The PDK used here is ASAP7 with modified .lib files: the timing, capacitance and power values were changed, while the .lef, .gds and wire RC files are unchanged. All results below are for the modified .lib, and differ from what the original PDK gives.

## config.mk

```make
export PLATFORM = asap7
export DESIGN_NAME = mem_port_arbiter
export DESIGN_NICKNAME = d
export VERILOG_FILES = /design/src/rtl/mem_port_arbiter.sv
export SDC_FILE = /design/constraint.sdc
export NUM_CORES = 1
export LEC_CHECK = 0
export ABC_AREA = 0
export BUFFER_PORTS_ARGS = -buffer_cell BUFx2_ASAP7_75t_R
export CAP_MARGIN = 20
export CORE_MARGIN = 3
export CORE_UTILIZATION = 56
export CORNER = TC
export CTS_CLUSTER_SIZE = 30
export DETAILED_ROUTE_END_ITERATION = 10
export HOLD_SLACK_MARGIN = 12.0
export PLACE_DENSITY_LB_ADDON = 0.08
export SYNTH_ARGS = -nofsm -noshare
export SYNTH_HDL_FRONTEND = slang
export SYNTH_SLANG_ARGS = --single-unit
export TC_NLDM_LIB_FILES = /design/modified/asap7sc7p5t_AO_RVT_TT_nldm_211120.lib /design/modified/asap7sc7p5t_INVBUF_RVT_TT_nldm_220122.lib /design/modified/asap7sc7p5t_OA_RVT_TT_nldm_211120.lib /design/modified/asap7sc7p5t_SIMPLE_RVT_TT_nldm_211120.lib /design/modified/asap7sc7p5t_SEQ_RVT_TT_nldm_220123.lib
```

## constraint.sdc

```tcl
# times in ps, capacitances in fF
create_clock -name clk -period 1050 [get_ports clk]
set_input_delay 105 -clock clk [delete_from_list [all_inputs] [get_ports clk]]
set_output_delay 105 -clock clk [all_outputs]
set_load 1 [all_outputs]
```

## src/rtl/mem_port_arbiter.sv

```systemverilog
// Single-port memory arbiter shared by instruction fetch and the data stage.
// One transaction in flight, data-first priority with a fetch starvation guard.
module mem_port_arbiter #(
    parameter int MAX_DATA_STREAK = 4,
    parameter int TIMEOUT_CYCLES  = 255
) (
    input  logic        clk,
    input  logic        arst,
    input  logic        ifReq,
    input  logic [31:0] ifAddr,
    output logic [31:0] ifRdata,
    output logic        ifValid,
    output logic        ifStall,
    input  logic        dmReq,
    input  logic        dmWe,
    input  logic [31:0] dmAddr,
    input  logic [31:0] dmWdata,
    input  logic [3:0]  dmMask,
    output logic [31:0] dmRdata,
    output logic        dmValid,
    output logic        dmStall,
    output logic        memReq,
    output logic        memWe,
    output logic [31:0] memAddr,
    output logic [31:0] memWdata,
    output logic [3:0]  memMask,
    input  logic        memGnt,
    input  logic        memRvalid,
    input  logic [31:0] memRdata,
    output logic        busError
);

    localparam int SW = (MAX_DATA_STREAK > 0) ? $clog2(MAX_DATA_STREAK + 1) : 1;
    localparam int TW = (TIMEOUT_CYCLES > 1) ? $clog2(TIMEOUT_CYCLES) : 1;
    localparam logic [SW-1:0] STREAK_MAX = SW'(MAX_DATA_STREAK);
    localparam logic [TW-1:0] TO_LAST =
        TW'((TIMEOUT_CYCLES > 0) ? TIMEOUT_CYCLES - 1 : 0);
    localparam bit TO_EN = (TIMEOUT_CYCLES > 0);

    typedef enum logic [1:0] {
        IDLE = 2'd0,
        REQ  = 2'd1,
        RESP = 2'd2,
        DONE = 2'd3
    } state_t;

    state_t        state_q;
    state_t        state_d;
    logic          owner_q;     // 1 = data, 0 = fetch
    logic [31:0]   addr_q;
    logic          we_q;
    logic [31:0]   wdata_q;
    logic [3:0]    mask_q;
    logic [SW-1:0] streak_q;
    logic [TW-1:0] to_cnt_q;
    logic          abort_q;
    logic [31:0]   if_rdata_q;
    logic [31:0]   dm_rdata_q;

    logic sel_dm;
    logic sel_if;
    logic in_flight;
    logic complete;
    logic timeout_hit;
    logic finish;

    // Arbitration and completion conditions shared by the FSM and datapath.
    always_comb begin
        sel_dm      = dmReq && !(ifReq && (streak_q == STREAK_MAX));
        sel_if      = !sel_dm && ifReq;
        in_flight   = (state_q == REQ) || (state_q == RESP);
        complete    = ((state_q == REQ) && memGnt && memRvalid) ||
                      ((state_q == RESP) && memRvalid);
        timeout_hit = TO_EN && in_flight && !complete &&
                      (to_cnt_q == TO_LAST);
        finish      = complete || timeout_hit;
    end

    // State register; async reset aborts any transaction in flight.
    always_ff @(posedge clk or posedge arst) begin
        if (arst) begin
            state_q <= IDLE;
        end else begin
            state_q <= state_d;
        end
    end

    // Next-state logic for the request/grant/response sequence.
    always_comb begin
        state_d = state_q;
        unique case (state_q)
            IDLE: begin
                if (sel_dm || sel_if) begin
                    state_d = REQ;
                end
            end
            REQ: begin
                if (finish) begin
                    state_d = DONE;
                end else if (memGnt) begin
                    state_d = RESP;
                end
            end
            RESP: begin
                if (finish) begin
                    state_d = DONE;
                end
            end
            DONE: begin
                state_d = IDLE;
            end
        endcase
    end

    // Decoded outputs: request strobe, completion pulses, stalls.
    always_comb begin
        memReq   = (state_q == REQ);
        ifValid  = (state_q == DONE) && !owner_q;
        dmValid  = (state_q == DONE) && owner_q;
        busError = (state_q == DONE) && abort_q;
        ifStall  = ifReq && !ifValid;
        dmStall  = dmReq && !dmValid;
    end

    assign memWe    = we_q;
    assign memAddr  = addr_q;
    assign memWdata = wdata_q;
    assign memMask  = mask_q;
    assign ifRdata  = if_rdata_q;
    assign dmRdata  = dm_rdata_q;

    // Latch the selected requester's access; fetches are reads with no mask.
    always_ff @(posedge clk or posedge arst) begin
        if (arst) begin
            owner_q <= 1'b0;
            addr_q  <= '0;
            we_q    <= 1'b0;
            wdata_q <= '0;
            mask_q  <= '0;
        end else if (state_q == IDLE) begin
            if (sel_dm) begin
                owner_q <= 1'b1;
                addr_q  <= dmAddr;
                we_q    <= dmWe;
                wdata_q <= dmWdata;
                mask_q  <= dmMask;
            end else if (sel_if) begin
                owner_q <= 1'b0;
                addr_q  <= ifAddr;
                we_q    <= 1'b0;
                wdata_q <= '0;
                mask_q  <= '0;
            end
        end
    end

    // Count data wins while fetch waits, so fetch cannot starve.
    always_ff @(posedge clk or posedge arst) begin
        if (arst) begin
            streak_q <= '0;
        end else if (state_q == IDLE) begin
            if (sel_dm && ifReq) begin
                if (streak_q != STREAK_MAX) begin
                    streak_q <= streak_q + 1'b1;
                end
            end else if (sel_dm || sel_if) begin
                streak_q <= '0;
            end
        end
    end

    // Timeout counter runs only while a transaction is outstanding.
    always_ff @(posedge clk or posedge arst) begin
        if (arst) begin
            to_cnt_q <= '0;
        end else if (state_q == IDLE) begin
            to_cnt_q <= '0;
        end else if (in_flight) begin
            to_cnt_q <= to_cnt_q + 1'b1;
        end
    end

    // Capture response (or zero on abort) into the owner's hold register.
    always_ff @(posedge clk or posedge arst) begin
        if (arst) begin
            abort_q    <= 1'b0;
            if_rdata_q <= '0;
            dm_rdata_q <= '0;
        end else if (finish) begin
            abort_q <= timeout_hit;
            if (owner_q) begin
                dm_rdata_q <= timeout_hit ? 32'h0 : memRdata;
            end else begin
                if_rdata_q <= timeout_hit ? 32'h0 : memRdata;
            end
        end
    end

endmodule

```

## asap7_excerpts/config.mk

```make
# Excerpt of asap7/config.mk
# The design's config.mk overrides what is set with ?=.
export DONT_USE_CELLS          = *x1p*_ASAP7* *xp*_ASAP7*
export DONT_USE_CELLS          += SDF* ICG*
export IO_PLACER_H             ?= M4
export IO_PLACER_V             ?= M5
export PLACE_DENSITY ?= 0.60
export MIN_ROUTING_LAYER       ?= M2
export MIN_CLK_ROUTING_LAYER   ?= M4
export MAX_ROUTING_LAYER       ?= M7
```

## asap7_excerpts/tech.lef

```lef
# Excerpt of asap7/lef/asap7_tech_1x_201209.lef
LAYER M2
  TYPE ROUTING ;
  DIRECTION HORIZONTAL ;
  WIDTH 0.018 ;
  PITCH 0.045 0.036 ;
END M2
LAYER M3
  TYPE ROUTING ;
  DIRECTION VERTICAL ;
  PITCH 0.036 ;
  WIDTH 0.018 ;
END M3
LAYER M4
  TYPE ROUTING ;
  DIRECTION HORIZONTAL ;
  PITCH 0.048 ;
  WIDTH 0.024 ;
END M4
LAYER M5
  TYPE ROUTING ;
  DIRECTION VERTICAL ;
  PITCH 0.048 ;
  WIDTH 0.024 ;
END M5
LAYER M6
  TYPE ROUTING ;
  DIRECTION HORIZONTAL ;
  PITCH 0.064 ;
  WIDTH 0.032 ;
END M6
LAYER M7
  TYPE ROUTING ;
  DIRECTION VERTICAL ;
  PITCH 0.064 ;
  WIDTH 0.032 ;
  TYPE ROUTING ;
  DIRECTION VERTICAL ;
END M7
# Excerpt of asap7/lef/asap7sc7p5t_28_R_1x_220121a.lef
SITE asap7sc7p5t
  CLASS CORE ;
  SIZE 0.054 BY 0.270 ;
END asap7sc7p5t
```

## asap7_excerpts/setRC.tcl

```tcl
# Excerpt of asap7/setRC.tcl
# Resistance in kohm and capacitance in fF, per um of wire. Final timing uses extracted values instead.
set_layer_rc -layer M2 -resistance 4.62311E-02 -capacitance 1.84542E-01
set_layer_rc -layer M3 -resistance 3.63251E-02 -capacitance 1.53955E-01
set_layer_rc -layer M4 -resistance 2.03083E-02 -capacitance 1.89434E-01
set_layer_rc -layer M5 -resistance 1.93005E-02 -capacitance 1.71593E-01
set_layer_rc -layer M6 -resistance 1.18619E-02 -capacitance 1.76146E-01
set_layer_rc -layer M7 -resistance 1.25311E-02 -capacitance 1.47030E-01
set_wire_rc -signal -resistance 3.23151E-02 -capacitance 1.73323E-01
set_wire_rc -clock -resistance 5.13971E-02 -capacitance 1.44549E-01
```

## asap7_excerpts/modified/cells.lib

```liberty
/* modified .lib: these are not the original PDK's values */
/* Excerpt of the modified library that the flow read. It holds, for a selection of cell families,
   the type with the most total area after synthesis of the first run. It also covers part of the
   worst setup path after layout of the first run. Some of that path's arcs have their delay table,
   with only the index points near the path's slews and loads. Where several tables fit an arc's
   edges, the slowest sets its delay; tables that set no delay on this path are left out. Further
   tables are examples, with their first few index points only. All files have the units and
   conditions of the first. Everything else is left out. */
/* /design/modified/asap7sc7p5t_AO_RVT_TT_nldm_211120.lib (modified) */
library (asap7sc7p5t_AO_RVT_TT_nldm_211120) {
  delay_model : table_lookup;
  capacitive_load_unit (1,ff);
  leakage_power_unit : "1pW";
  time_unit : "1ps";
  voltage_unit : "1V";
  nom_voltage : 0.7;
  lu_table_template (delay_template_7x7_x1) {
    variable_1 : input_net_transition;
    variable_2 : total_output_net_capacitance;
  }
  power_lut_template (power_template_7x7_x1) {
    variable_1 : input_transition_time;
    variable_2 : total_output_net_capacitance;
  }
  cell (AO221x1_ASAP7_75t_R) {
    area : 0.1458;
    leakage_power () {
      value : 103.302;
    }
    pin (Y) {
      direction : output;
      function : "(A1 * A2) + (B1 * B2) + (C)";
      timing () {
        related_pin : "B1";
        timing_sense : positive_unate;
        timing_type : combinational;
        when : "(A1 * !A2 * B2 * !C)";
        cell_rise (delay_template_7x7_x1) {
          index_1 ("10, 20, 40");
          index_2 ("0.72, 1.44");
          values ( \
            "41.3693, 47.6986", \
            "46.7557, 53.0606", \
            "56.2596, 62.687" \
          );
        }
      }
      internal_power () {
        related_pin : "C";
        when : "(!A1 * !A2 * !B1 * !B2)";
        rise_power (power_template_7x7_x1) {
          index_1 ("5, 10, 20");
          index_2 ("0.72, 1.44");
          values ( \
            "0.103976, 0.108156", \
            "0.101477, 0.105479", \
            "0.0966183, 0.0994592" \
          );
        }
      }
    }
    pin (A1) {
      direction : input;
      capacitance : 0.486067;
    }
    pin (A2) {
      direction : input;
      capacitance : 0.450734;
    }
    pin (B1) {
      direction : input;
      capacitance : 0.533371;
    }
    pin (B2) {
      direction : input;
      capacitance : 0.499503;
    }
    pin (C) {
      direction : input;
      capacitance : 0.496108;
    }
  }
}
/* /design/modified/asap7sc7p5t_INVBUF_RVT_TT_nldm_220122.lib (modified) */
library (asap7sc7p5t_INVBUF_RVT_TT_nldm_211120) {
  lu_table_template (delay_template_7x7_x1) {
    variable_1 : input_net_transition;
    variable_2 : total_output_net_capacitance;
  }
  power_lut_template (power_template_7x7_x1) {
    variable_1 : input_transition_time;
    variable_2 : total_output_net_capacitance;
  }
  cell (BUFx2_ASAP7_75t_R) {
    area : 0.0729;
    leakage_power () {
      value : 160.983;
    }
    pin (Y) {
      direction : output;
      function : "A";
      timing () {
        related_pin : "A";
        timing_sense : positive_unate;
        timing_type : combinational;
        cell_rise (delay_template_7x7_x1) {
          index_1 ("5, 10, 20");
          index_2 ("1.44, 2.88");
          values ( \
            "22.6236, 27.053", \
            "24.9984, 29.3348", \
            "29.3142, 33.6798" \
          );
        }
      }
    }
    pin (A) {
      direction : input;
      capacitance : 0.411395;
    }
  }
  cell (INVx1_ASAP7_75t_R) {
    area : 0.04374;
    leakage_power () {
      value : 56.7863;
    }
    pin (Y) {
      direction : output;
      function : "!A";
      timing () {
        related_pin : "A";
        timing_sense : negative_unate;
        timing_type : combinational;
        cell_rise (delay_template_7x7_x1) {
          index_1 ("5, 10");
          index_2 ("0.72, 1.44");
          values ( \
            "6.97622, 9.93966", \
            "8.78635, 11.7321" \
          );
        }
      }
      internal_power () {
        related_pin : "A";
        rise_power (power_template_7x7_x1) {
          index_1 ("5, 10, 20");
          index_2 ("0.72, 1.44, 2.88");
          values ( \
            "0.136165, 0.139728, 0.142135", \
            "0.130185, 0.133547, 0.134576", \
            "0.128089, 0.130213, 0.134437" \
          );
        }
      }
    }
    pin (A) {
      direction : input;
      capacitance : 0.619928;
    }
  }
}
/* /design/modified/asap7sc7p5t_OA_RVT_TT_nldm_211120.lib (modified) */
library (asap7sc7p5t_OA_RVT_TT_nldm_211120) {
  lu_table_template (delay_template_7x7_x1) {
    variable_1 : input_net_transition;
    variable_2 : total_output_net_capacitance;
  }
  cell (OA211x2_ASAP7_75t_R) {
    area : 0.11664;
    leakage_power () {
      value : 158.446;
    }
    pin (Y) {
      direction : output;
      function : "(A1 * B * C) + (A2 * B * C)";
    }
    pin (A1) {
      direction : input;
      capacitance : 0.434402;
    }
    pin (A2) {
      direction : input;
      capacitance : 0.460048;
    }
    pin (B) {
      direction : input;
      capacitance : 0.350493;
    }
    pin (C) {
      direction : input;
      capacitance : 0.359964;
    }
  }
  cell (OA21x2_ASAP7_75t_R) {
    area : 0.10206;
    pin (Y) {
      direction : output;
      function : "(A1 * B) + (A2 * B)";
      timing () {
        related_pin : "B";
        timing_sense : positive_unate;
        timing_type : combinational;
        when : "(A1 * !A2)";
        cell_rise (delay_template_7x7_x1) {
          index_1 ("40, 80, 160");
          index_2 ("23.04, 46.08");
          values ( \
            "131.489, 212.32", \
            "142.887, 223.772", \
            "158.884, 240.258" \
          );
        }
      }
    }
    pin (A1) {
      direction : input;
      capacitance : 0.493669;
    }
    pin (A2) {
      direction : input;
      capacitance : 0.520553;
    }
    pin (B) {
      direction : input;
      capacitance : 0.509662;
    }
  }
}
/* /design/modified/asap7sc7p5t_SIMPLE_RVT_TT_nldm_211120.lib (modified) */
library (asap7sc7p5t_SIMPLE_RVT_TT_nldm_211120) {
  lu_table_template (delay_template_7x7_x1) {
    variable_1 : input_net_transition;
    variable_2 : total_output_net_capacitance;
  }
  cell (AND2x2_ASAP7_75t_R) {
    area : 0.08748;
    leakage_power () {
      value : 200.713;
    }
    pin (Y) {
      direction : output;
      function : "(A * B)";
    }
    pin (A) {
      direction : input;
      capacitance : 0.386661;
    }
    pin (B) {
      direction : input;
      capacitance : 0.421058;
    }
  }
  cell (AND2x4_ASAP7_75t_R) {
    area : 0.1458;
    pin (Y) {
      direction : output;
      function : "(A * B)";
      timing () {
        related_pin : "B";
        timing_sense : positive_unate;
        timing_type : combinational;
        cell_rise (delay_template_7x7_x1) {
          index_1 ("160, 320");
          index_2 ("11.52, 23.04, 46.08, 92.16");
          values ( \
            "89.4646, 109.07, 147.665, 224.891", \
            "107.882, 127.51, 165.797, 242.315" \
          );
        }
      }
    }
    pin (A) {
      direction : input;
      capacitance : 0.818256;
    }
    pin (B) {
      direction : input;
      capacitance : 0.789134;
    }
  }
  cell (AND3x1_ASAP7_75t_R) {
    area : 0.08748;
    pin (Y) {
      direction : output;
      function : "(A * B * C)";
      timing () {
        related_pin : "B";
        timing_sense : positive_unate;
        timing_type : combinational;
        cell_rise (delay_template_7x7_x1) {
          index_1 ("80, 160, 320");
          index_2 ("0.72, 1.44, 2.88");
          values ( \
            "60.2751, 66.7395, 77.8693", \
            "73.6024, 80.4103, 91.7221", \
            "92.206, 99.7381, 111.576" \
          );
        }
      }
    }
    pin (A) {
      direction : input;
      capacitance : 0.471804;
    }
    pin (B) {
      direction : input;
      capacitance : 0.442412;
    }
    pin (C) {
      direction : input;
      capacitance : 0.441832;
    }
  }
  cell (NAND2x1_ASAP7_75t_R) {
    area : 0.08748;
    leakage_power () {
      value : 166.049;
    }
    pin (Y) {
      direction : output;
      function : "(!A) + (!B)";
      timing () {
        related_pin : "A";
        timing_sense : negative_unate;
        timing_type : combinational;
        cell_rise (delay_template_7x7_x1) {
          index_1 ("5, 10, 20");
          index_2 ("0.72, 1.44, 2.88");
          values ( \
            "16.6034, 21.3461, 30.5965", \
            "19.348, 24.2464, 33.4659", \
            "25.2011, 30.0072, 39.341" \
          );
        }
      }
    }
    pin (A) {
      direction : input;
      capacitance : 0.712932;
    }
    pin (B) {
      direction : input;
      capacitance : 0.713038;
    }
  }
  cell (NOR2x1_ASAP7_75t_R) {
    area : 0.08748;
    leakage_power () {
      value : 74.6771;
    }
    pin (Y) {
      direction : output;
      function : "(!A * !B)";
      timing () {
        related_pin : "A";
        timing_sense : negative_unate;
        timing_type : combinational;
        cell_rise (delay_template_7x7_x1) {
          index_1 ("5, 10");
          index_2 ("0.72, 1.44");
          values ( \
            "12.9146, 16.8187", \
            "15.0069, 18.9418" \
          );
        }
      }
    }
    pin (A) {
      direction : input;
      capacitance : 0.851156;
    }
    pin (B) {
      direction : input;
      capacitance : 0.864603;
    }
  }
  cell (OR3x1_ASAP7_75t_R) {
    area : 0.08748;
    leakage_power () {
      value : 164.973;
    }
    pin (Y) {
      direction : output;
      function : "(A) + (B) + (C)";
      timing () {
        related_pin : "A";
        timing_sense : positive_unate;
        timing_type : combinational;
        cell_rise (delay_template_7x7_x1) {
          index_1 ("5, 10");
          index_2 ("0.72, 1.44");
          values ( \
            "22.2188, 27.3295", \
            "25.0173, 30.1183" \
          );
        }
      }
    }
    pin (A) {
      direction : input;
      capacitance : 0.425886;
    }
    pin (B) {
      direction : input;
      capacitance : 0.398205;
    }
    pin (C) {
      direction : input;
      capacitance : 0.398411;
    }
  }
  cell (TIEHIx1_ASAP7_75t_R) {
    area : 0.04374;
    leakage_power () {
      value : 0.920675;
    }
    pin (H) {
      direction : output;
      function : "1";
    }
  }
  cell (XNOR2x2_ASAP7_75t_R) {
    area : 0.16038;
    leakage_power () {
      value : 210.518;
    }
    pin (Y) {
      direction : output;
      function : "(A * B) + (!A * !B)";
      timing () {
        related_pin : "A";
        timing_sense : positive_unate;
        timing_type : combinational;
        when : "B";
        cell_rise (delay_template_7x7_x1) {
          index_1 ("5, 10");
          index_2 ("1.44, 2.88");
          values ( \
            "23.4613, 27.4207", \
            "24.6983, 28.6572" \
          );
        }
      }
    }
    pin (A) {
      direction : input;
      capacitance : 0.865663;
    }
    pin (B) {
      direction : input;
      capacitance : 0.83691;
    }
  }
}
/* /design/modified/asap7sc7p5t_SEQ_RVT_TT_nldm_220123.lib (modified) */
library (asap7sc7p5t_SEQ_RVT_TT_nldm_220123) {
  lu_table_template (delay_template_7x7) {
    variable_1 : input_net_transition;
    variable_2 : total_output_net_capacitance;
  }
  power_lut_template (passive_power_template_7x1) {
    variable_1 : input_transition_time;
  }
  cell (DFFASRHQNx1_ASAP7_75t_R) {
    area : 0.37908;
    leakage_power () {
      value : 493.429;
    }
    pin (QN) {
      direction : output;
      function : "IQN";
      timing () {
        related_pin : "CLK";
        timing_sense : non_unate;
        timing_type : rising_edge;
        cell_rise (delay_template_7x7) {
          index_1 ("10, 20");
          index_2 ("2.88, 5.76, 11.52, 23.04");
          values ( \
            "116.778, 141.467, 183.955, 264.46", \
            "122.664, 147.345, 189.868, 270.1" \
          );
        }
      }
    }
    pin (CLK) {
      direction : input;
      capacitance : 0.333287;
      internal_power () {
        when : "(!D * !RESETN * !SETN * !QN)";
        rise_power (passive_power_template_7x1) {
          index_1 ("5, 10, 20");
          values ( \
            "0.352458, 0.348623, 0.342181" \
          );
        }
      }
    }
    pin (D) {
      direction : input;
      capacitance : 0.404409;
    }
    pin (RESETN) {
      direction : input;
      capacitance : 0.532649;
    }
    pin (SETN) {
      direction : input;
      capacitance : 0.777204;
    }
    ff (IQN,IQNN) {
      clear : "!SETN";
      clocked_on : "CLK";
      next_state : "!D";
      preset : "!RESETN";
    }
  }
}
```

# results with the modified .lib
Yosys cells after proc, flatten, opt, wreduce, memory -nomap -nowiden
Index checks and enable logic that the tools add are counted.
W data, S select, Z words.
{"block": "classes", "add_sub_neg": 2, "n_eq_ne": 10, "n_mux": 20, "n_bitwise": 1, "n_reduce_logical": 33}
{"op": "$mux W32", "count": 5}
{"op": "$mux W8", "count": 2}
{"op": "$logic_and A1 B1 Y1", "count": 14}
{"op": "$mux W3", "count": 3}
{"op": "$add A8 B1 Y8 const B", "count": 1}
{"op": "$eq A8 B8 Y1 const B", "count": 1}
{"op": "$mux W2", "count": 4}
{"op": "$mux W4", "count": 2}
{"op": "$pmux W2 S4", "count": 1}
{"op": "$logic_not A1 Y1", "count": 6}
{"op": "$reduce_and A2 Y1", "count": 3}
{"op": "$reduce_and A3 Y1", "count": 2}
{"op": "$reduce_bool A2 Y1", "count": 3}
{"op": "$eq A2 B2 Y1 const B", "count": 2}
{"op": "$logic_or A1 B1 Y1", "count": 4}
{"op": "$ne A2 B2 Y1 const B", "count": 2}
{"op": "$add A3 B1 Y3 const B", "count": 1}
{"op": "$eq A3 B3 Y1 const B", "count": 1}
{"op": "$mux W1", "count": 3}
{"op": "$ne A3 B1 Y1 const B", "count": 1}
{"op": "$ne A3 B3 Y1 const B", "count": 1}
{"op": "$eq A2 B1 Y1 const B", "count": 1}
{"op": "$logic_not A2 Y1", "count": 1}
{"op": "$ne A2 B1 Y1 const B", "count": 1}
{"op": "$not A1 Y1", "count": 1}
{"block": "word_totals", "reg_bits": 148, "word_cells": 77}

Depth between registers and ports, before layout
Gate-level depths: netlist of the first run.
{"block": "depth", "ltp_word": 10, "depth_mapped": 7}

Worst setup path after synthesis of the first run
OpenSTA, ideal clock, no wires.
{"block": "synth_timing", "kind": "flip-flop to flip-flop", "start": "reg state_q[1]", "end": "reg addr_q[10], in the netlist memAddr[10]", "setup_ps": 14.7, "t_arrival_ps": 433.7, "t_required_ps": 1035.3, "setup_slack_ps": 601.6, "path_stages_with_launch": 8, "path_buffers": 3, "period_less_slack_ps": 448.4, "cell_sequence": "DFFASRHQNx1 AND2x4 OAI21x1 BUFx2 BUFx2 OR3x1 OA211x2 BUFx2"}
{"block": "synth_between", "elab_chain_cells": 2}
{"element": "start, declared", "line": "47", "source": "state_t state_q;"}
{"element": "start signal, assigned", "line": "84", "source": "state_q <= state_d;"}
{"element": "$logic_not A2 Y1", "line": "140", "source": "end else if (state_q == IDLE) begin"}
{"element": "$reduce_and A2 Y1 (no source line)"}
{"element": "end signal, assigned", "line": "143", "source": "addr_q <= dmAddr;"}
{"element": "end signal, assigned", "line": "149", "source": "addr_q <= ifAddr;"}
{"element": "end, declared", "line": "50", "source": "logic [31:0] addr_q;"}
No other way between the ends.
A chain may end at the register's enable or synchronous reset.

Worst setup path in the final report of the first run
{"block": "layout_timing", "start": "reg state_q[1]", "end": "reg streak_q[1]"}
{"block": "layout_between", "elab_chain_cells": 2}
{"element": "$logic_not A2 Y1", "line": "161", "source": "end else if (state_q == IDLE) begin"}
{"element": "$reduce_and A3 Y1 (no source line)"}
{"element": "end signal, assigned", "line": "164", "source": "streak_q <= streak_q + 1'b1;"}
{"element": "end, declared", "line": "54", "source": "logic [SW-1:0] streak_q;"}
No other way between the ends.

Use of the excerpt's cells after synthesis of the first run
{"cell": "DFFASRHQNx1", "count": 148, "area_um2": 56.104}
{"cell": "AO221x1", "count": 65, "area_um2": 9.477}
{"cell": "INVx1", "count": 146, "area_um2": 6.386}
{"cell": "NOR2x1", "count": 72, "area_um2": 6.299}
{"cell": "OR3x1", "count": 67, "area_um2": 5.861}
{"cell": "BUFx2", "count": 80, "area_um2": 5.832}
{"cell": "OA211x2", "count": 38, "area_um2": 4.432}
{"cell": "AND2x2", "count": 10, "area_um2": 0.875}
{"cell": "XNOR2x2", "count": 4, "area_um2": 0.642}
{"cell": "OA21x2", "count": 6, "area_um2": 0.612}
{"cell": "AND3x1", "count": 3, "area_um2": 0.262}
{"cell": "NAND2x1", "count": 2, "area_um2": 0.175}
{"cell": "AND2x4", "count": 1, "area_um2": 0.146}
{"cell": "TIEHIx1", "count": 1, "area_um2": 0.044}
{"cell": "other types (15)", "count": 69, "area_um2": 8.281}
{"cell": "all cells", "count": 712, "area_um2": 105.428}

Worst setup path after layout of the first run, arc by arc
With extracted wires. A load is pins plus wire; the timer also models wire resistance, so a delay can differ from the table's value at that load.
{"block": "layout_path_start", "kind": "flip-flop to flip-flop", "launch_clk_at_ps": 101.8}
{"cell": "DFFASRHQNx1", "arc": "CLK to QN", "edges": "rise to rise", "wire_delay_in_ps": 0.0, "in_slew_ps": 18.4, "load_cap_fF": 11.15, "arc_delay_ps": 185.5, "t_out_ps": 287.4}
{"cell": "AND2x4", "arc": "B to Y", "edges": "rise to rise", "wire_delay_in_ps": 0.7, "in_slew_ps": 196.4, "load_cap_fF": 25.91, "arc_delay_ps": 114.6, "t_out_ps": 402.6}
{"cell": "OA21x2", "arc": "B to Y", "edges": "rise to rise", "wire_delay_in_ps": 5.6, "in_slew_ps": 114.2, "load_cap_fF": 23.33, "arc_delay_ps": 145.5, "t_out_ps": 553.7}
{"cell": "AND3x1", "arc": "B to Y", "edges": "rise to rise", "wire_delay_in_ps": 3.2, "in_slew_ps": 204.8, "load_cap_fF": 1.27, "arc_delay_ps": 84.1, "t_out_ps": 641.0}
{"cell": "AO221x1", "arc": "B1 to Y", "edges": "rise to rise", "wire_delay_in_ps": 0.1, "in_slew_ps": 34.7, "load_cap_fF": 0.46, "arc_delay_ps": 51.4, "t_out_ps": 692.6}
{"block": "layout_capture", "t_arrival_ps": 692.6, "t_required_ps": 1122.3, "setup_slack_ps": 429.7}

# results with the modified .lib
==> flow_metrics.py, run 1 <==
metrics = {
    "run_status": {
        "status": "completed",
    },
    "placed_design": {
        "dp_hpwl_um": 2300,
        "portBuffers": 277,
        "routabilityCongestion": 0.547,
        "dpl_worst_slack_ps": 424,
    },
    "timing": {
        "worst_pin_slew_ps": 229,
        "fmax_mhz": 1610,
        "setup_viol_count_final": 0,
        "fin_ws_ps": 430,
        "min_period_ps": 620,
        "relSlewSlack": 0.283,
        "rsz0062_at_grt": "no",
        "period_share": 0.591,
        "fin_skew_ps": 5.60,
        "finalHoldViolations": 0,
        "timing.setup.tns_ps": 0,
        "drv_slew": 0,
    },
    "setup_path": {
        "worstReg2RegEnd": "streak_q[1]",
        "cp_max_fo": 42,
        "cp_cell_sequence": "AND2x4, OA21x2, AND3x1, AO221x1",
        "path_buf_inv": 0,
        "startpoint_type": "register",
        "cp-end-kind": "register",
        "path_class": "reg2reg",
        "required_ps": 1122,
        "r2r_setup_slack_ps": 430,
        "critPathTopFamily": "simple AND/OR/NAND/NOR gates",
        "worst_ep_arrival_time_ps": 693,
        "r2r-start": "state_q[1]",
        "reg2reg_depth": 4,
        "crit_slowest_cell": "DFFASRHQNx1",
        "slowest_delay_ps": 186,
    },
    "global_routing": {
        "grt_pass1_wl_um": 4330,
        "overflow": 0,
        "grt_pass1_vias": 7540,
        "grt_usage": 0.0901,
        "grt_max_degree": 80,
    },
    "logic_synthesis": {
        "avgSynthCellArea_um2": 0.148,
        "yosysSeqAreaShare": 0.532,
        "ys_types": 29,
        "netlist_instances": 712,
        "synth_top_area_cell": "DFFASRHQNx1",
        "yosysMostFrequentCell": "DFFASRHQNx1",
        "netlist_area_um2": 105,
        "synth_common_cells": "148 x DFFASRHQNx1, 146 x INVx1, 80 x BUFx2, 72 x NOR2x1, 67 x OR3x1",
        "yosys_most_used_dff": "DFFASRHQNx1",
        "ys_ff_latch": 148,
        "ys_top_cells_by_area": "DFFASRHQNx1 53%, AO221x1 9.0%, INVx1 6.1%, NOR2x1 6.0%, OR3x1 5.6%",
        "synth_top_area_frac": 0.532,
        "ys_warn_count": 1,
        "ys_async_sr_fraction": 1.00,
    },
    "clock_tree": {
        "cts.sinks": 148,
        "clk_latency_ps": 102,
        "ctsLongestPathBuffers": 2,
        "cts_made_buffers": 17,
        "cts.clk_slew.worst_paths_ps": 20,
        "cts_resized": 0,
        "postCtsSetupRepairBufs": 0,
        "cts_tree": "done",
        "ctsHoldBuffers": 0,
        "cts-root-buf": "BUFx4",
        "h-tree-depth": 4,
    },
    "route": {
        "wl_m2_um": 795,
        "wl_m4_um": 634,
        "drt-vias-per-instance": 7.03,
        "drt-total-wl_um": 3000,
        "ant_nets": 0,
        "first_pass_iters": 4,
        "drc": 0,
        "drt-wirelength-per-cell_um": 2.53,
        "routed-wl-m3_um": 1250,
        "vias": 8355,
        "drt-initial-drc-count": 411,
    },
    "power": {
        "powerDensity_nw_per_um2": 7710,
        "ir_worst_vdd_v": 0.00290,
        "p_comb_frac": 0.443,
        "power.internal_mw": 0.756,
        "switching_power_mw": 0.274,
        "power_switching_share": 0.266,
        "clockPowerShare": 0.195,
        "p_seq_frac": 0.362,
        "leakagePower_nw": 114,
    },
    "die": {
        "coreArea_um2": 181,
        "start_util": 0.583,
        "die_area_um2": 389,
        "row_count": 49,
        "chipHeight_um": 19.7,
        "ios": 278,
        "die_x_um": 19.7,
    },
    "finish": {
        "final_layout_size_suffix_gt1_frac": 0.350,
        "area_growth_pct": 26.7,
        "layout.nets": 1216,
        "n_antenna_cell": 0,
    },
    "job": {
        "drv_cap": 0,
    },
    "hold_path": {
        "holdPathStages": 2,
        "hold_start": "dmWdata[15]",
        "hold_path.class": "in2reg",
        "holdPathEnd": "memWdata[15]",
    },
}
==> cell usage in the layout, fill, tap and decap left out, drive strengths merged <==
cell	count
OR2	2
OAI21	4
AO32	38
TIEHI	148
XNOR2	4
BUF	303
AO21	6
OA211	38
AO221	65
DFFASRHQN	148
OR5	1
AND2	11
XOR2	1
OR3	67
AND4	1
AOI22	1
AND5	1
INV	160
AND3	3
AOI21	2
AO31	1
OA21	6
AOI211	1
OA31	1
OR4	3
NAND2	2
NOR2	72
==> power groups by stage <==
| stage | combinational (mW) | clock [mW] | sequential (mW) |
|---|---|---|---|
| floorplan | 0.357 | 0 | 0.373 |
| global route | 0.478 | 0.207 | 0.376 |
| finish | 0.456 | 0.201 | 0.373 |
| global placement | 0.454 | 0 | 0.378 |
| detailed placement | 0.457 | 0 | 0.379 |
| CTS | 0.459 | 0.202 | 0.373 |
==> state kept, by name (all words and copies together) (netlist names) <==
signal and flops:
dmRdata 32, owner_q 1, ifRdata 32, streak_q 3, to_cnt_q 8, memWe 1
memWdata 32, state_q 2, memAddr 32, abort_q 1, memMask 4
==> stage by stage <==
stage | power, mW | hold WS, ps | instance area [um^2] | util | instances
6_report | 1.03 | 30.4 | 134 | 0.739 | 1188
2_1_floorplan | 0.731 | 111 | 112 | - | 859
4_1_cts | 1.03 | 12.1 | 134 | 0.739 | 1187
3_5_place_dp | 0.836 | 114 | 129 | 0.713 | 1155
3_3_place_gp | 0.832 | 113 | 129 | 0.713 | 1155
5_1_grt | 1.06 | 23.1 | 134 | 0.739 | 1188
==> how the worst max path moves through the flow <==
stage / start / end / cells past startpoint / slack (ps)
3_3_place_gp: state_q[1] / streak_q[1] / 4 / 425
6_report: state_q[1] / streak_q[1] / 4 / 430
4_1_cts: state_q[1] / streak_q[1] / 4 / 433
3_5_place_dp: state_q[1] / streak_q[1] / 4 / 424
2_1_floorplan: state_q[1] / memAddr[10] / 7 / 602
5_1_grt: state_q[1] / streak_q[1] / 4 / 411
==> logic make-up (layout without fill, tap and decap cells) <==
family                 count (synthesis)  after routing  synth area share
buffers and inverters                232            463             0.124
AO/OA/AOI/OAI                        163            163             0.199
AND/OR/NAND/NOR                      163            163             0.137
flip-flops                           148            148             0.532
XOR/XNOR                               5              5           0.00761
other                                  1            148          0.000415
==> per-layer routing <==
layer / GRT usage / up-vias
M5: 0.0593 / 4
M4: 0.0803 / 179
M6: 0 / 0
M2: 0.160 / 4384
M1: - / 2991
M7: 0 / -
M3: 0.153 / 797
==> layout make-up <==
cell class	count	area [um^2]
Sequential cell	148	56.1
Fill cell	976	47.1
Multi-Input combinational cell	331	36.2
Timing Repair Buffer	285	20.9
Tie cell	148	6.47
Inverter	146	6.42
Clock buffer	18	3.57
Tap cell	98	2.86
Clock inverter	14	1.14
(Power assumes the default switching activity.)
==> run 2: changes to the inputs <==
--- a/config.mk
+++ b/config.mk
@@ -9,7 +9,7 @@
 export BUFFER_PORTS_ARGS = -buffer_cell BUFx2_ASAP7_75t_R
 export CAP_MARGIN = 20
 export CORE_MARGIN = 3
-export CORE_UTILIZATION = 56
+export CORE_UTILIZATION = 52
 export CORNER = TC
 export CTS_CLUSTER_SIZE = 30
 export DETAILED_ROUTE_END_ITERATION = 10
==> constraint.sdc (replaced) <==
# times in ps, capacitances in fF
create_clock -name clk -period 584 [get_ports clk]
set_input_delay 58.4 -clock clk [delete_from_list [all_inputs] [get_ports clk]]
set_output_delay 58.4 -clock clk [all_outputs]
set_load 1 [all_outputs]
# results with the modified .lib
==> run 2 against run 1 <==
Register-to-register slack worse by 350 ps. Clock skew is 1.9 ps higher. Hold slack worse by 16 ps. Sequential share of layout area decreased by 3.6 points. Routed wire length up 5.6%. Sequential power up 79%. Non-clock buffer count grew 154. Critical path type is now reg2out. Critical endpoint is now ifStall.
==> flow_metrics.py, run 2 (synthesis gave the netlist of run 1 again) <==
metrics = {
    "clock_tree": {
        "cts_tree": "done",
        "cts.sinks": 148,
        "ctsLongestPathBuffers": 2,
        "cts_made_buffers": 17,
        "cts_resized": 0,
        "cts-root-buf": "BUFx4",
        "cts.clk_slew.worst_paths_ps": 19,
        "h-tree-depth": 4,
        "postCtsSetupRepairBufs": 0,
        "clk_latency_ps": 106,
    },
    "finish": {
        "final_core_util": 0.748,
        "layout.nets": 1370,
        "final.fill_count": 995,
        "final_layout_size_suffix_gt1_frac": 0.430,
        "layout_common_cells": "425 x BUFx2, 148 x DFFASRHQNx1, 148 x TIEHIx1",
        "layout_commonest_cell": "BUFx2",
        "multi_input_area_um2": 36.2,
        "layout.area.seq_um2": 56.1,
        "n_antenna_cell": 0,
        "area_growth_pct": 38.7,
        "final_cells": 1345,
    },
    "die": {
        "coreArea_um2": 196,
        "ios": 278,
        "die_x_um": 20.2,
        "start_util": 0.539,
        "chipHeight_um": 20.2,
        "row_count": 51,
        "die_area_um2": 410,
    },
    "job": {
        "drv_cap": 0,
    },
    "global_routing": {
        "grt_max_degree": 91,
        "grt_usage": 0.0903,
        "grt_pass1_vias": 8186,
        "overflow": 0,
        "grt_pass1_wl_um": 4640,
    },
    "setup_path": {
        "cp_cell_sequence": "BUFx3, NOR2x1, AND2x2, NOR2x1, BUFx2",
        "startpoint": "state_q[0]",
        "r2r-start": "to_cnt_q[5]",
        "worst_ep_arrival_time_ps": 456,
        "crit_top_cell": "NOR2x1",
        "path_buf_inv": 2,
        "required_ps": 526,
        "crit_slowest_cell": "DFFASRHQNx1",
        "path_class": "reg2out",
        "slowest_delay_ps": 139,
        "critPathTopFamily": "flip-flops",
        "cp-end-kind": "output port",
        "startpoint_type": "register",
        "cp_max_fo": 9,
    },
    "run_status": {
        "status": "completed",
    },
    "route": {
        "first_pass_iters": 5,
        "drc": 0,
        "drt-total-wl_um": 3170,
        "drt-initial-drc-count": 430,
        "drt-vias-per-instance": 6.73,
        "ant_nets": 0,
        "vias": 9047,
        "drt-wirelength-per-cell_um": 2.36,
    },
    "timing": {
        "rsz0062_at_grt": "no",
        "timing.hold.ws_ps": 14.5,
        "worst_pin_slew_ps": 275,
        "drv_slew": 0,
        "relSlewSlack": 0.140,
        "setup_viol_count_final": 0,
        "finalHoldViolations": 0,
        "fin_skew_ps": 7.49,
        "timing.setup.tns_ps": 0,
        "min_period_ps": 515,
        "fmax_mhz": 1940,
        "period_share": 0.881,
    },
    "hold_path": {
        "hold_path.class": "in2async",
    },
    "power": {
        "powerDensity_nw_per_um2": 13600,
        "leakagePower_nw": 130,
        "total_power_mw": 1.99,
        "ir_worst_vdd_v": 0.00526,
    },
    "placed_design": {
        "portBuffers": 277,
        "place_inst": 1166,
        "dp_hpwl_um": 2310,
        "routabilityCongestion": 0.541,
    },
}
[run 2: cell count changes in the layout (fill, tap and decap cells not counted)]
| cell | before | now |
|---|---|---|
| BUFx2 | 278 | 425 |
| BUFx6f | 0 | 5 |
| INVx4 | 6 | 2 |
| BUFx24 | 0 | 3 |
| BUFx3 | 7 | 9 |
| BUFx10 | 17 | 16 |
| BUFx8 | 0 | 1 |
| INVx3 | 2 | 3 |
| INVx5 | 3 | 2 |
[run 2: path summary, 6_finish.rpt]
| check | to | slack [ps] | depth (start not counted) |
|---|---|---|---|
| min in group clk | state_q[0] | 25 | 4 |
| max in group asynchronous | ifRdata[3] | 342 | 6 |
| worst min register to register | memWdata[9] | 113 | 2 |
| worst max-delay path | ifStall | 69 | 5 |
| worst min-delay path | memAddr[30] | 15 | 5 |
| worst max register to register | dmRdata[24] | 77 | 5 |
[run 2: cell type report]
cell class              count  area share
flip-flops and latches    148       0.384
multi-input cells         331       0.247
repair buffers            439       0.222
well taps                 102      0.0203
inverters                 146      0.0439
clock inverters            10     0.00518
clock buffers              21      0.0332
tie cells                 148      0.0443
[run 2: per-layer routing]
metal	share of wire	track usage	wire, um
M4	0.21	0.0766	663
M7	0	0	0
M6	0	0	0
M2	0.27	0.163	853
M5	0.087	0.0498	276
M3	0.43	0.161	1380
[run 2: power by group]
group	leakage, nW	internal [mW]	switching, mW
Sequential	46.3	0.610	0.0582
Clock	9.66	0.353	0.0994
Combinational	73.6	0.529	0.339
Total	130	1.49	0.497
[run 2: repair_timing]
item                       CTS  global route
setup endpoints to repair    0             0
hold endpoints to repair   191            32
hold buffers               135            13
[run 2: worst reg2reg max path, stage by stage (launching register included)]
cell         delay (ps)
DFFASRHQNx1         121
OR3x1                68
OR5x1               100
OA21x2               57
BUFx6f               45
AO221x1             104
[run 2: through the flow]
stage	setup slack [ps]	cell area [um^2]
floorplan	136	112
global placement	96.4	130
detailed placement	91.3	130
CTS	67.0	145
global route	48.9	146
finish	69.5	146
==> run 3: changes to the inputs <==
==> constraint.sdc (replaced) <==
# times in ps, capacitances in fF
create_clock -name clk -period 584 [get_ports clk]
set_input_delay 146 -clock clk [delete_from_list [all_inputs] [get_ports clk]]
set_output_delay 146 -clock clk [all_outputs]
set_load 1 [all_outputs]
# results with the modified .lib
==> run 3 against run 2 <==
Utilization is 4.4 points lower. Cell area is 5.9% lower. Global-route usage is 0.42 points lower. Critical path depth is 1 lower. Sequential power hardly changed. Combinational power is 1% lower. Sequential cell count stayed put. Register-to-register slack better by 9 ps. Worst setup slack worse by 23 ps. Clock power is 20% higher. Hold slack better by 29 ps. Clock skew is 1.8 ps lower.
==> flow_metrics.py, run 3 (synthesis gave the netlist of run 1 again) <==
metrics = {
    "run_status": {
        "status": "completed",
    },
    "hold_path": {
        "hold_path.class": "in2async",
    },
    "finish": {
        "layout_common_cells": "277 x BUFx2, 148 x DFFASRHQNx1, 148 x TIEHIx1",
        "layout.area.seq_um2": 56.1,
        "multi_input_area_um2": 36.2,
        "layout.nets": 1230,
        "final_layout_size_suffix_gt1_frac": 0.359,
        "n_antenna_cell": 0,
        "layout_commonest_cell": "BUFx2",
        "final.fill_count": 1065,
        "final_core_util": 0.704,
        "area_growth_pct": 30.6,
    },
    "timing": {
        "setup_viol_count_final": 0,
        "finalHoldViolations": 0,
        "relSlewSlack": 0.483,
        "fmax_mhz": 1860,
        "period_share": 0.920,
        "fin_skew_ps": 5.64,
        "min_period_ps": 537,
        "drv_slew": 0,
        "rsz0062_at_grt": "no",
        "timing.setup.tns_ps": 0,
        "worst_pin_slew_ps": 166,
    },
    "route": {
        "drc": 0,
        "drt-total-wl_um": 3050,
        "drt-initial-drc-count": 314,
        "routed-wl-m3_um": 1260,
        "top_layer_used": "M5",
        "wl_m2_um": 872,
        "vias": 8355,
        "ant_nets": 0,
        "wl_m4_um": 613,
        "drt-wirelength-per-cell_um": 2.53,
        "drt-vias-per-instance": 6.93,
        "first_pass_iters": 4,
    },
    "power": {
        "clockPowerShare": 0.263,
        "power_switching_share": 0.238,
        "switching_power_mw": 0.493,
        "power.internal_mw": 1.57,
        "ir_worst_vdd_v": 0.00481,
        "p_seq_frac": 0.323,
        "powerDensity_nw_per_um2": 15000,
        "leakagePower_nw": 122,
        "p_comb_frac": 0.414,
    },
    "global_routing": {
        "overflow": 0,
        "grt_pass1_vias": 7538,
        "grt_usage": 0.0861,
        "grt_max_degree": 96,
        "grt_pass1_wl_um": 4380,
    },
    "die": {
        "die_x_um": 20.2,
        "row_count": 51,
        "ios": 278,
        "chipHeight_um": 20.2,
        "die_area_um2": 410,
        "start_util": 0.539,
        "coreArea_um2": 196,
    },
    "setup_path": {
        "path_class": "reg2out",
        "slowest_delay_ps": 128,
        "cp_cell_sequence": "NOR2x2, AND2x2, NOR2x1, BUFx2",
        "worst_ep_arrival_time_ps": 392,
        "startpoint_type": "register",
        "cp-end-kind": "output port",
        "crit_slowest_cell": "DFFASRHQNx1",
        "required_ps": 438,
        "cp_max_fo": 9,
    },
    "clock_tree": {
        "cts_made_buffers": 17,
        "cts.clk_slew.worst_paths_ps": 20,
        "cts-root-buf": "BUFx4",
        "clk_latency_ps": 103,
        "ctsLongestPathBuffers": 2,
        "ctsHoldBuffers": 0,
        "cts.sinks": 148,
        "h-tree-depth": 4,
        "cts_tree": "done",
    },
    "job": {
        "drv_cap": 0,
    },
    "placed_design": {
        "portBuffers": 277,
        "routabilityCongestion": 0.548,
        "dp_hpwl_um": 2370,
    },
}
## run 3: changes by cell type in the layout (fill, tap and decap cells not counted), sizes merged
cell	before	now
BUF	460	324
INV	156	152
## run 3: stage by stage
stage,power [mW],cell area [um^2],hold slack (ps),std cells,setup WS (ps)
floorplan,1.31,112,111,859,130
global placement,1.52,130,113,1170,108
detailed placement,1.53,130,114,1170,101
CTS,2.07,137,63.5,1201,7.59
global route,2.13,138,37.7,1205,29.8
finish,2.07,138,43.8,1205,46.5
## run 3: layout make-up
class	count	area share
sequential	148	0.408
multi-input combinational	331	0.263
timing repair buffer	299	0.166
tie	148	0.0470
inverter	146	0.0466
clock buffer	25	0.0446
tap	102	0.0216
clock inverter	6	0.00360
## run 3: routing by layer
layer,vias up,GRT usage
M5,0,0.0504
M2,4402,0.156
M6,0,0
M4,176,0.0785
M1,3018,-
M3,759,0.147
M7,-,0
## run 3: path summary, 6_finish.rpt
kind / start / cells past startpoint / to / slack (ps)
worst min register to register: memWdata[2] / 2 / memWdata[2] / 113
min in group clk: dmWdata[23] / 2 / memWdata[23] / 72
worst min-delay path: arst / 2 / memAddr[10] / 44
max in group asynchronous: arst / 4 / dmRdata[31] / 360
worst max-delay path: state_q[0] / 4 / ifStall / 47
worst max register to register: to_cnt_q[5] / 5 / dmRdata[26] / 86
## run 3: timing repair
action / CTS / global route
setup buffers: 0 / 3
setup endpoints to repair: 2 / 2
resized for setup: 1 / 0
## run 3: power groups by stage
stage	clock [mW]	sequential, mW	combinational (mW)
after floorplan	0	0.671	0.643
after global placement	0	0.677	0.843
after detailed placement	0	0.678	0.852
after CTS	0.545	0.669	0.853
after global routing	0.555	0.674	0.898
final	0.543	0.668	0.857
## run 3: critical path: cells and delay by family (launching register included)
kind,cells,cell delay [ps]
buffers and inverters,1,30
DFF,1,128
and+or+nand+nor,3,128
